**src/rtl/flash_access_arb.sv**
```systemverilog
// Round-robin arbiter granting one channel at a time to the flash
// read/write engines, with a per-operation watchdog.
module flash_access_arb #(
  parameter int                CH_NUM   = 2,
  parameter int                ADDR_SZ  = 16,
  parameter int                TOUT_W   = 20,
  parameter logic [TOUT_W-1:0] TOUT_MAX = 20'hFFFFF
) (
  input  logic                      i_clk,
  input  logic                      i_rst_n,
  input  logic [CH_NUM-1:0]         i_wr_req,
  input  logic [CH_NUM-1:0]         i_rd_req,
  input  logic [CH_NUM*ADDR_SZ-1:0] i_addr_offset,
  input  logic [CH_NUM*ADDR_SZ-1:0] i_data_len,
  output logic [CH_NUM-1:0]         o_grant,
  output logic [CH_NUM-1:0]         o_done,
  output logic [CH_NUM-1:0]         o_err,
  output logic                      o_busy,
  output logic                      o_wr_irq,
  output logic                      o_rd_irq,
  output logic [ADDR_SZ-1:0]        o_addr_offset,
  output logic [ADDR_SZ-1:0]        o_data_len,
  input  logic                      i_wr_dn,
  input  logic                      i_rd_dn,
  input  logic                      i_scl_w,
  input  logic                      i_scl_r,
  output logic                      o_scl
);

  localparam int CW = (CH_NUM > 1) ? $clog2(CH_NUM) : 1;

  localparam logic [2:0] S_IDLE = 3'd0;
  localparam logic [2:0] S_WR   = 3'd1;
  localparam logic [2:0] S_RD   = 3'd2;
  localparam logic [2:0] S_FIN  = 3'd3;
  localparam logic [2:0] S_ERR  = 3'd4;

  localparam logic [TOUT_W-1:0] T_LAST = TOUT_MAX - 1'b1;

  logic [2:0]          state_q, state_d;
  logic [CW-1:0]       ptr_q, ptr_d;
  logic [CW-1:0]       ch_q, ch_d;
  logic [TOUT_W-1:0]   cnt_q, cnt_d;
  logic [CH_NUM-1:0]   grant_q, grant_d;
  logic [CH_NUM-1:0]   done_q, done_d;
  logic [CH_NUM-1:0]   err_q, err_d;
  logic                busy_q, busy_d;
  logic                wr_irq_q, wr_irq_d;
  logic                rd_irq_q, rd_irq_d;
  logic [ADDR_SZ-1:0]  addr_q, addr_d;
  logic [ADDR_SZ-1:0]  len_q, len_d;

  logic [CH_NUM-1:0]   any_req;
  logic [CH_NUM-1:0]   rot;
  logic                sel_found;
  logic [CW:0]         sel_off;
  logic [CW:0]         sel_sum;
  logic [CW-1:0]       sel_ch;
  logic [CH_NUM-1:0]   sel_oh;
  logic                sel_wr;
  logic [CW-1:0]       ptr_nxt;

  assign o_scl = i_scl_w | i_scl_r;

  // Rotate requests so the search starts at ptr; lowest offset wins.
  always_comb begin
    any_req   = i_wr_req | i_rd_req;
    rot       = CH_NUM'({any_req, any_req} >> ptr_q);
    sel_found = 1'b0;
    sel_off   = '0;
    for (int i = CH_NUM - 1; i >= 0; i--) begin
      if (rot[i]) begin
        sel_found = 1'b1;
        sel_off   = (CW+1)'(i);
      end
    end
    sel_sum = {1'b0, ptr_q} + sel_off;
    if (sel_sum >= (CW+1)'(CH_NUM)) begin
      sel_sum = sel_sum - (CW+1)'(CH_NUM);
    end
    sel_ch  = CW'(sel_sum);
    sel_oh  = CH_NUM'(1) << sel_ch;
    sel_wr  = |(i_wr_req & sel_oh);
    ptr_nxt = (ch_q == CW'(CH_NUM - 1)) ? '0 : ch_q + 1'b1;
  end

  // Next state, watchdog and registered-output values.
  always_comb begin
    state_d = state_q;
    ptr_d   = ptr_q;
    ch_d    = ch_q;
    cnt_d   = '0;
    addr_d  = addr_q;
    len_d   = len_q;
    unique case (state_q)
      S_IDLE: begin
        if (sel_found) begin
          ch_d    = sel_ch;
          addr_d  = ADDR_SZ'(i_addr_offset >> (int'(sel_ch) * ADDR_SZ));
          len_d   = ADDR_SZ'(i_data_len >> (int'(sel_ch) * ADDR_SZ));
          state_d = sel_wr ? S_WR : S_RD;
        end
      end
      S_WR: begin
        cnt_d = cnt_q + 1'b1;
        if (i_wr_dn) state_d = S_FIN;
        else if (cnt_q == T_LAST) state_d = S_ERR;
      end
      S_RD: begin
        cnt_d = cnt_q + 1'b1;
        if (i_rd_dn) state_d = S_FIN;
        else if (cnt_q == T_LAST) state_d = S_ERR;
      end
      S_FIN, S_ERR: begin
        state_d = S_IDLE;
        ptr_d   = ptr_nxt;
      end
      default: state_d = S_IDLE;
    endcase
    busy_d   = (state_d != S_IDLE);
    wr_irq_d = (state_d == S_WR);
    rd_irq_d = (state_d == S_RD);
    grant_d  = (wr_irq_d | rd_irq_d) ? CH_NUM'(1) << ch_d : '0;
    done_d   = (state_d == S_FIN || state_d == S_ERR)
             ? CH_NUM'(1) << ch_q : '0;
    err_d    = (state_d == S_ERR) ? CH_NUM'(1) << ch_q : '0;
  end

  // State and output registers, cleared asynchronously.
  always_ff @(posedge i_clk or negedge i_rst_n) begin
    if (!i_rst_n) begin
      state_q  <= S_IDLE;
      ptr_q    <= '0;
      ch_q     <= '0;
      cnt_q    <= '0;
      grant_q  <= '0;
      done_q   <= '0;
      err_q    <= '0;
      busy_q   <= 1'b0;
      wr_irq_q <= 1'b0;
      rd_irq_q <= 1'b0;
      addr_q   <= '0;
      len_q    <= '0;
    end else begin
      state_q  <= state_d;
      ptr_q    <= ptr_d;
      ch_q     <= ch_d;
      cnt_q    <= cnt_d;
      grant_q  <= grant_d;
      done_q   <= done_d;
      err_q    <= err_d;
      busy_q   <= busy_d;
      wr_irq_q <= wr_irq_d;
      rd_irq_q <= rd_irq_d;
      addr_q   <= addr_d;
      len_q    <= len_d;
    end
  end

  assign o_grant       = grant_q;
  assign o_done        = done_q;
  assign o_err         = err_q;
  assign o_busy        = busy_q;
  assign o_wr_irq      = wr_irq_q;
  assign o_rd_irq      = rd_irq_q;
  assign o_addr_offset = addr_q;
  assign o_data_len    = len_q;

endmodule

```
**config.mk**
```make
export PLATFORM = ihp-sg13g2
export DESIGN_NAME = flash_access_arb
export DESIGN_NICKNAME = d
export VERILOG_FILES = /design/src/rtl/flash_access_arb.sv
export SDC_FILE = /design/constraint.sdc
export NUM_CORES = 1
export LEC_CHECK = 0
export BUFFER_PORTS_ARGS = -buffer_cell sg13g2_buf_4
export CORE_UTILIZATION = 30
export CTS_CLUSTER_DIAMETER = 200
export DETAILED_ROUTE_END_ITERATION = 10
export PLACE_DENSITY = 0.57
export SLEW_MARGIN = 20
export SYNTH_ARGS = -nofsm -noshare
export SYNTH_HDL_FRONTEND = slang
export SYNTH_SLANG_ARGS = --single-unit
```
**constraint.sdc**
```tcl
create_clock -name i_clk -period 2.1 [get_ports i_clk]
set_input_delay 0.42 -clock i_clk [delete_from_list [all_inputs] [get_ports i_clk]]
set_output_delay 0.42 -clock i_clk [all_outputs]
set_load 0.01 [all_outputs]
```
Word level (Yosys, flattened, before mapping):

Cells that the tools add are included.

* bits in registers: 66
* input bits: 74
* output and inout bits: 42
* word-level logic and storage cells: 61

* $add $sub $neg: 4
* $lt $le $gt $ge: 1
* equality and inequality tests: 9
* shifts and indexed selects: 6
* mux-type cells: 18
* bitwise operators: 4
* reduce and logical (&&, ||, !) cells: 7

Operators with widths (number)
* >> shifter 32 x 5 -> 16 bit: 2
* adder 20 x 1 -> 20 bit, second input constant: 1
* == test 20 bit, second input constant: 1
* two-way mux 20 bit: 1
* == test 3 x 2 -> 1 bit, second input constant: 4
* two-way mux 3 bit: 4
* one-hot mux 3 bit (3 select lines): 1
* two-way mux 1 bit: 8
* two-way mux 2 bit: 4
* == test 3 x 1 -> 1 bit, second input constant: 2
* == test 3 bit, second input constant: 2
* OR reduction 2 bit: 3
* << shifter 1 x 1 -> 2 bit, first input constant: 3
* >> shifter 4 x 1 -> 2 bit: 1
* logical NOT 3 bit: 1
* nonzero test 3 bit: 1
* adder 1 x 1 -> 2 bit: 1
* AND 2 bit: 1
* >= comparator 2 bit, second input constant: 1
* bitwise OR 1 bit: 2
* bitwise OR 2 bit: 1
* AND reduction 2 bit: 1
* adder 1 bit, second input constant: 1
* logical OR 1 bit: 1
* subtractor 1 bit, second input constant: 1

Longest topological paths before layout:

Gate-level depths: netlist of run 1.

* depth in word-level cells: 16
* depth in mapped cells: 7
* mapped depth without buffers: 5

Least setup slack after synthesis of run 1:

OpenSTA, ideal clock, no wires.

* kind: input -> register
* start: input i_wr_req[0]
* end: register addr_q[10] (netlist: o_addr_offset[10])
* library setup time: 0.122 ns
* arrival: 1.193 ns
* data required time: 1.978 ns
* path slack: 0.785 ns
* cell stages on the path: 7
* buffers on the path: 2
* cell sequence: nor2_1 nor2_1 o21ai_1 buf_2 buf_2 mux2_1 mux2_1

* word-level cells in the longest chain between the ends: 8

Ends and longest elaborated chain
* start: declaration: line 11 `input logic [CH_NUM-1:0] i_wr_req,`
* bitwise OR 2 bit (*): line 67 `any_req = i_wr_req | i_rd_req;`
* >> shifter 4 x 1 -> 2 bit (*): line 68 `rot = CH_NUM'({any_req, any_req} >> ptr_q);`
* two-way mux 1 bit (2 in series): line 72 `if (rot[i]) begin`
* adder 1 x 1 -> 2 bit: line 77 `sel_sum = {1'b0, ptr_q} + sel_off;`
* >= comparator 2 bit or subtractor 1 bit (tied branches): line 78, 79
* two-way mux 1 bit: line 78 `if (sel_sum >= (CW+1)'(CH_NUM)) begin`
* >> shifter 32 x 5 -> 16 bit: line 99 `addr_d = ADDR_SZ'(i_addr_offset >> (int'(sel_ch) * ADDR_SZ));`
* end signal: assignment: line 155 `addr_q <= addr_d;`
* end: declaration: line 50 `logic [ADDR_SZ-1:0] addr_q, addr_d;`

Mark *: on every way between the ends. The rest lies on a longest branch, timed or not.
A chain may end at the register's enable or synchronous reset.

Worst setup path after layout of run 1:

* start: register state_q[2]
* end: register len_q[9] (netlist: o_data_len[9])

* word-level cells in the longest chain between the ends: 2

Ends and longest elaborated chain
* start: declaration: line 40 `logic [2:0] state_q, state_d;`
* start signal: assignment: line 145 `state_q <= state_d;`
* logical NOT 3 bit: line 95 `unique case (state_q)`
* AND reduction 2 bit (no source line)
* end signal: assignment: line 156 `len_q <= len_d;`
* end: declaration: line 51 `logic [ADDR_SZ-1:0] len_q, len_d;`

No other way between the ends.

==> reports/metrics.csv, run 1 <==
stage;metric;value;unit
global_routing;global-route wire length before repair;18900;um
placed_design;post-placement setup slack;0.537;ns
clock_network;clock root cell;buf_4;
detailed_routing;Iter 0 DRT Violations;125;
critical_path;FF-to-FF Start;state_q[2]$_DFF_PN0_;
synthesis;Syn Nets;352;
critical_path;critical path's largest stage delay;0.22;ns
synthesis;flops & latches, synth;66;
critical_path;crit path kind;flip-flop to flip-flop;
critical_path;Critical Path Source Type;flip-flop;
critical_path;CP required;2.31;ns
cells_and_area;Layout Nets;502;
clock_network;latest clock arrival within the worst-skew pair;0.33;ns
flow_run;Max-Cap Viols;0;
cells_and_area;Fill cells;1128;
power;Peak VDD IR;0.00657;V
synthesis;cells after synthesis;278;
detailed_routing;Wirelength per Cell;28.3;um
synthesis;top post-synthesis cells by count;dfrbpq_1 (66), mux2_1 (64), nor2_1 (35);
sta;Worst Skew;0.00443;ns
outcome;violations in the final reports;fanout limit;
sta;Worst Setup Slack, final;0.734;ns
detailed_routing;TritonRoute pass-1 iters;4;
clock_network;CTS max path bufs;2;
critical_path;R2R depth;5;
clock_network;htree depth;4;
sta;Max-slew headroom;86.5;%
critical_path;CP arrival;1.58;ns
detailed_routing;Vias;2505;
synthesis;post-synth top area share;55.9;%
cells_and_area;storage element area;3230;um2
sta;Tcrit/Tclk final;65.1;%
power;combinational share of power;31.7;%
sta;Max Clk Rate;732;MHz
sta;Fin. Hold Viols;0;
clock_network;Post CTS Setup Buffer Count;0;
synthesis;Mean Syn Cell Area;20.8;um2
synthesis;Synth Cell Area;5780;um2
die;num rows;36;
global_routing;vias in the first global route;2698;
clock_network;clk sinks;66;
synthesis;Synth area leaders;dfrbpq_1 (56%), mux2_1 (20%), nor2_1 (4.4%);
sta;final setup violation count;0;
sta;Slew Limit Fails;0;
power;Clk pwr share;19.3;%
cells_and_area;n_diodes;0;
power;Psw;1160;uW
sta;worst-margin pin slew;0.338;ns
outcome;status;finished, violations left;
critical_path;critical path's slowest cell;a21oi_1;
power;power per cell area;618;nW/um2
synthesis;Syn. warnings;1;
clock_network;clock-pin transition on the worst setup and hold timing paths;0.03;ns
die;core area;18800;um2
detailed_routing;DRC;0;
power;P_leak;0.735;uW
power;Pint;3810;uW
power;Sequential Power Share;49.0;%
global_routing;total grt overflow;0;
clock_network;PostCTS Resize Cnt;0;
die;I/O Pins;116;
sta;max-fanout violation count;1;
global_routing;Global Route Usage Sum;5.69;%
die;die footprint;30200;um2
die;Die X-Extent;174;um
global_routing;largest net degree at the start of global routing;17;
die;Die Y-Extent;174;um
sta;Hold Slack;0.301;ns
placed_design;Port Buf Inserts;115;
sta;RSZ-0062 raised after global routing;no;
clock_network;CTS tree;done;
critical_path;CP endpoint kind;flip-flop;
power;Sw Ratio;23.3;%
synthesis;top-count cell post-synth;dfrbpq_1;
global_routing;initial antenna violation count;0;
critical_path;Critical Path Fanout Max;8;
placed_design;routability cong.;0.534;
synthesis;sequential area share after synthesis;55.9;%
clock_network;CTS hold repair buffers;0;
worst_hold_path;worst min path class;input port to async pin;
critical_path;reg-to-reg slack, setup;0.73;ns
cells_and_area;share of layout cells above drive strength 1;31.6;%
die;initial core utilization;30.7;%
detailed_routing;vias per cell;5.69;
cells_and_area;Layout area overhead;39.2;%
synthesis;dominant synthesized flop cell;dfrbpq_1;
sta;setup tns final;0;ns
critical_path;worst reg2reg path endpoint;o_data_len[9]$_DFFE_PN0P_;
detailed_routing;routed wire length;12500;um
die;tap cells;0;
critical_path;cells along the critical path;or3_1, a21oi_1, buf_4, buf_1, mux2_1;
detailed_routing;ANT nets after route;0;
sta;minimum clock period;1.37;ns
clock_network;total CTS buffers;17;
cells_and_area;area of the multi-input gates;2410;um2
synthesis;Yosys top cell by area;dfrbpq_1;
synthesis;Unique masters post-synth;27;
placed_design;Final HPWL DP;10100;um
-- power groups by stage --
stage	Clock (uW)	Sequential (uW)	Combinational, uW
6_report	958	2440	1580
5_1_grt	1040	2480	1700
4_1_cts	986	2450	1600
3_5_place_dp	0	2460	1600
3_3_place_gp	0	2460	1580
2_1_floorplan	0	2490	797
-- layout by cell type (no fill, tap or decap), types with 12 or more instances in the layout --
master | synthesis | final
a21oi_1 | 13 | 13
buf_1 | 3 | 23
buf_4 | 0 | 117
buf_8 | 0 | 17
dfrbpq_1 | 66 | 66
inv_1 | 6 | 20
mux2_1 | 64 | 64
nand2_1 | 18 | 18
nor2_1 | 35 | 35
xor2_1 | 12 | 12
-- through the flow --
stage / std cells / cell area (um2) / total power [uW] / utilization [%]
6_report: 440 / 8050 / 4970 / 42.8
5_1_grt: 440 / 8050 / 5220 / 42.8
4_1_cts: 440 / 8050 / 5030 / 42.8
3_5_place_dp: 409 / 7580 / 4050 / 40.3
3_3_place_gp: 409 / 7580 / 4040 / 40.3
2_1_floorplan: 278 / 5780 / 3290 / -
-- how the worst max path moves through the flow --
| stage | start | endpoint | slack (ns) | cells after the start |
|---|---|---|---|---|
| after floorplan | i_wr_req[0] | o_addr_offset[10]$_DFFE_PN0P_ | 0.79 | 7 |
| after global placement | i_wr_req[0] | o_data_len[2]$_DFFE_PN0P_ | 0.56 | 8 |
| after detailed placement | i_wr_req[0] | o_addr_offset[1]$_DFFE_PN0P_ | 0.54 | 8 |
| after CTS | state_q[2]$_DFF_PN0_ | o_data_len[2]$_DFFE_PN0P_ | 0.71 | 5 |
| after global routing | state_q[2]$_DFF_PN0_ | o_data_len[11]$_DFFE_PN0P_ | 0.64 | 5 |
| final | state_q[2]$_DFF_PN0_ | o_data_len[9]$_DFFE_PN0P_ | 0.73 | 5 |
-- flip-flops by register name, summed over array words and instances, names as in the netlist --
signal         flops
cnt_q             20
o_addr_offset     16
o_data_len        16
state_q            3
o_done             2
o_err              2
o_grant            2
ch_q               1
o_busy             1
o_rd_irq           1
o_wr_irq           1
ptr_q              1
-- per-layer routing --
layer | wire length (um) | share of wire, % | global-route usage (%)
Metal2 | 7650 | 61 | 15.8
Metal3 | 4710 | 38 | 7.90
Metal4 | 98 | 0.79 | 0
Metal5 | 0 | 0 | 0
-- cell families (layout without fill, tap and decap cells) --
logic type / after synthesis / in the layout / share of synthesized area (%)
flip-flops: 66 / 66 / 55.9
AND/OR/NAND/NOR: 90 / 90 / 13.3
XOR/XNOR: 18 / 18 / 4.52
multiplexers: 64 / 64 / 20.1
AO/OA/AOI/OAI: 22 / 22 / 3.83
buffers and inverters: 18 / 180 / 2.35
-- critical path, delay by kind of cell, from the launching register on --
kind / cells / cell delay, ns
muxes: 1 / 0.21
buffers and inverters: 2 / 0.42
AOI/OAI and AO/OA: 1 / 0.22
and+or+nand+nor: 1 / 0.18
DFF: 1 / 0.21
-- layout make-up --
type                       instances  area share, %
clock buffer                      17           4.87
clock inverter                    14          0.947
multi-input combinational        194           30.0
sequential                        66           40.2
inverter                           6          0.406
timing repair buffer             143           23.6
No activity file was read; power rests on OpenSTA's default activity.
==> run 2, diff against run 1 <==
ABC_AREA = 1   (was default)
clock period = 1.3 ns   (was 2.1 ns; I/O delays follow)
==> run 2 against run 1 <==
The flow still finishes with violations (fanout limit); non-clock buffer count up 12; die area shrank 3.2%; cell count rose by 20%; area after synthesis shrank 4.0%; clock power increased by 61%; sequential share of layout area up 0.49 points; flip-flop and latch count did not move; first-iteration DRC count down 15%; global-route usage grew 0.50 points; total power rose by 59%.
==> reports/metrics.csv, run 2 <==
stage;metric;value;unit;change
clock_network;CTS max path bufs;2;;unchanged
sta;worst-margin pin slew;0.329;ns;was 0.338 ns
power;power per cell area;994;nW/um2;was 618 nW/um2
clock_network;clock-pin transition on the worst setup and hold timing paths;0.03;ns;about the same
clock_network;clk sinks;66;;unchanged
global_routing;vias in the first global route;3003;;was 2698
power;combinational share of power;30.9;%;was 31.7%
synthesis;Synth area leaders;dfrbpq_1 (58%), nand2_1 (8.1%), a22oi_1 (6.6%);;was dfrbpq_1 (56%), mux2_1 (20%), nor2_1 (4.4%)
power;P_leak;0.675;uW;was 0.735 uW
die;Die X-Extent;171;um;was 174 um
cells_and_area;max reg flops;20;;unchanged
detailed_routing;TritonRoute pass-1 iters;4;;unchanged
critical_path;reg-to-reg slack, setup;0.12;ns;was 0.73 ns
sta;Worst Setup Slack, final;0.122;ns;was 0.734 ns
power;Peak VDD IR;0.0103;V;was 0.00657 V
sta;Worst Skew;0.00315;ns;was 0.00443 ns
synthesis;Syn Nets;431;;was 352
worst_hold_path;min-delay src;i_addr_offset[21];;
critical_path;critical path's slowest cell;dfrbpq_1;;was a21oi_1
synthesis;Yosys top cell by area;dfrbpq_1;;unchanged
sta;Tcrit/Tclk final;90.6;%;was 65.1%
die;num rows;35;;was 36
placed_design;Final HPWL DP;10700;um;was 10100 um
power;Pint;5850;uW;was 3810 uW
global_routing;Global Route Usage Sum;6.19;%;was 5.69%
detailed_routing;Vias;2817;;was 2505
cells_and_area;most common cell after layout, fill and taps aside;buf_4;;unchanged
critical_path;family with the most delay on the worst path;simple AND/OR/NAND/NOR gates;;was buffers and inverters
clock_network;CTS tree;done;;unchanged
global_routing;initial antenna violation count;0;;unchanged
sta;Fin. Hold Viols;0;;unchanged
cells_and_area;Layout area overhead;43.2;%;was 39.2%
sta;final setup violation count;0;;unchanged
cells_and_area;storage element area;3230;um2;unchanged
detailed_routing;ANT nets after route;0;;unchanged
synthesis;top post-synthesis cells by count;dfrbpq_1 (66), nand2_1 (62), inv_1 (57);;was dfrbpq_1 (66), mux2_1 (64), nor2_1 (35)
synthesis;cells after synthesis;357;;was 278
critical_path;worst reg2reg path endpoint;o_grant[1]$_DFF_PN0_;;was o_data_len[9]$_DFFE_PN0P_
die;I/O Pins;116;;unchanged
critical_path;CP arrival;1.38;ns;was 1.58 ns
placed_design;post-placement setup slack;0.0401;ns;was 0.537 ns
clock_network;htree depth;4;;unchanged
cells_and_area;Top reg by flops;cnt_q;;unchanged
synthesis;sequential area share after synthesis;58.2;%;was 55.9%
worst_hold_path;Hold Path Depth;3;;
sta;Slew Limit Fails;0;;unchanged
critical_path;Critical Path Fanout Max;3;;was 8
detailed_routing;routed wire length;12900;um;was 12500 um
global_routing;global-route wire length before repair;19900;um;was 18900 um
critical_path;CP endpoint kind;flip-flop;;unchanged
cells_and_area;n_diodes;0;;unchanged
critical_path;WP buf/inv;0;;was 2
critical_path;R2R depth;9;;was 5
power;Sw Ratio;26.0;%;was 23.3%
global_routing;largest net degree at the start of global routing;17;;unchanged
synthesis;flops & latches, synth;66;;unchanged
die;core area;17900;um2;was 18800 um2
placed_design;Placed Cells incl. Taps;498;;was 409
sta;Max Clk Rate;849;MHz;was 732 MHz
power;Clk pwr share;19.5;%;was 19.3%
power;Psw;2050;uW;was 1160 uW
critical_path;Critical Path Most Common Cell;nand2_1;;
power;Sequential Power Share;49.6;%;was 49.0%
clock_network;latest clock arrival within the worst-skew pair;0.33;ns;about the same
critical_path;cells along the critical path;nand2_1, nor2_1, nand2_1, nor2_1, nand2_1, nand2_1, nor2b_1, nand2_1, a21oi_1;;was or3_1, a21oi_1, buf_4, buf_1, mux2_1
sta;setup tns final;0;ns;unchanged
cells_and_area;non-filler cells, final;529;;was 440
sta;RSZ-0062 raised after global routing;no;;unchanged
detailed_routing;Iter 0 DRT Violations;106;;was 125
outcome;status;finished, violations left;;unchanged
clock_network;total CTS buffers;17;;unchanged
critical_path;CP required;1.50;ns;was 2.31 ns
synthesis;Mean Syn Cell Area;15.6;um2;was 20.8 um2
sta;max-fanout violation count;1;;unchanged
detailed_routing;vias per cell;5.33;;was 5.69
synthesis;Syn. warnings;1;;unchanged
outcome;violations in the final reports;fanout limit;;unchanged
cells_and_area;most frequent cells in the layout;buf_4 (117), inv_1 (70), dfrbpq_1 (66);;was buf_4 (117), dfrbpq_1 (66), mux2_1 (64)
die;die footprint;29300;um2;was 30200 um2
global_routing;total grt overflow;0;;unchanged
clock_network;clock root cell;buf_4;;unchanged
detailed_routing;Wirelength per Cell;24.4;um;was 28.3 um
critical_path;critical path's largest stage delay;0.19;ns;was 0.22 ns
die;tap cells;0;;unchanged
critical_path;FF-to-FF Start;cnt_q[14]$_DFF_PN0_;;was state_q[2]$_DFF_PN0_
synthesis;Synth Cell Area;5560;um2;was 5780 um2
cells_and_area;area of the multi-input gates;1900;um2;was 2410 um2
flow_run;Max-Cap Viols;0;;unchanged
synthesis;Unique masters post-synth;19;;was 27
sta;minimum clock period;1.18;ns;was 1.37 ns
worst_hold_path;worst min path class;input port to flip-flop;;was input port to async pin
critical_path;Critical Path Source Type;flip-flop;;unchanged
sta;Max-slew headroom;86.9;%;was 86.5%
worst_hold_path;Hold EP;o_addr_offset[5]$_DFFE_PN0P_;;
critical_path;crit path kind;flip-flop to flip-flop;;unchanged
placed_design;Port Buf Inserts;115;;unchanged
die;Die Y-Extent;171;um;was 174 um
cells_and_area;share of layout cells above drive strength 1;30.1;%;was 31.6%
synthesis;dominant synthesized flop cell;dfrbpq_1;;unchanged
detailed_routing;DRC;0;;unchanged
cells_and_area;Layout Nets;591;;was 502
cells_and_area;Fill cells;1105;;was 1128
placed_design;routability cong.;0.611;;was 0.534
synthesis;top-count cell post-synth;dfrbpq_1;;unchanged
die;initial core utilization;31.0;%;was 30.7%
synthesis;post-synth top area share;58.2;%;was 55.9%
## run 2: final cells by class
cell class                      instances  area share (%)
Clock buffer                           17            4.93
Clock inverter                         14           0.958
Inverter                               58            4.01
Multi-Input combinational cell        219            23.9
Sequential cell                        66            40.6
Timing Repair Buffer                  155            25.6
## run 2: how the worst max path moves through the flow
stage	endpoint	from	depth (start not counted)	slack (ns)
after floorplan	cnt_q[19]$_DFF_PN0_	cnt_q[0]$_DFF_PN0_	9	0.27
after global placement	o_data_len[12]$_DFFE_PN0P_	i_rd_req[1]	10	0.08
after detailed placement	o_data_len[0]$_DFFE_PN0P_	i_wr_req[1]	10	0.04
after CTS	o_data_len[9]$_DFFE_PN0P_	state_q[2]$_DFF_PN0_	8	0.09
after global routing	o_data_len[13]$_DFFE_PN0P_	state_q[2]$_DFF_PN0_	8	0.006
final	o_grant[1]$_DFF_PN0_	cnt_q[14]$_DFF_PN0_	9	0.12
## run 2: kinds of logic after synthesis
family / count (synthesis) / synth area share (%)
simple gates: 145 / 20.9
compound gates: 74 / 13.2
buf+inv: 72 / 7.64
flops: 66 / 58.2
## run 2: power groups by stage
| stage | sequential, uW | combinational [uW] | clock [uW] |
|---|---|---|---|
| 2_1_floorplan | 4000 | 1030 | 0 |
| 3_3_place_gp | 3950 | 2440 | 0 |
| 3_5_place_dp | 3940 | 2490 | 0 |
| 4_1_cts | 3930 | 2480 | 1580 |
| 5_1_grt | 3980 | 2710 | 1690 |
| 6_report | 3930 | 2440 | 1540 |
## run 2: timing repair
action | in CTS | in global routing
resized for setup | 0 | 1
hold buffers | 0 | 0
setup buffers | 0 | 0
setup endpoints to repair | 0 | 13
## run 2: through the flow
step	instance area, um2	util [%]	hold WS (ns)	total power, uW
2_1_floorplan	5560	-	0.264	5030
3_3_place_gp	7480	41.8	0.288	6380
3_5_place_dp	7480	41.8	0.289	6430
4_1_cts	7950	44.4	0.0847	7990
5_1_grt	7950	44.4	0.0769	8380
6_report	7950	44.4	0.103	7910
## run 2: worst register-to-register path: stages, from the launching register on
cell      delay [ns]
dfrbpq_1        0.19
nand2_1         0.06
nor2_1          0.11
nand2_1         0.08
nor2_1          0.07
nand2_1         0.12
nand2_1         0.09
nor2b_1         0.14
nand2_1         0.11
a21oi_1         0.09
## run 2: per-layer routing
metal   vias up  part of all wire [%]  routed length [um]  global-route usage [%]
Metal1     1544                     -                   -                       -
Metal4        0                   1.0                 135                       0
Metal5        -                     0                   0                       0
Metal3       38                    52                6650                    11.4
Metal2     1235                    47                6110                    13.5
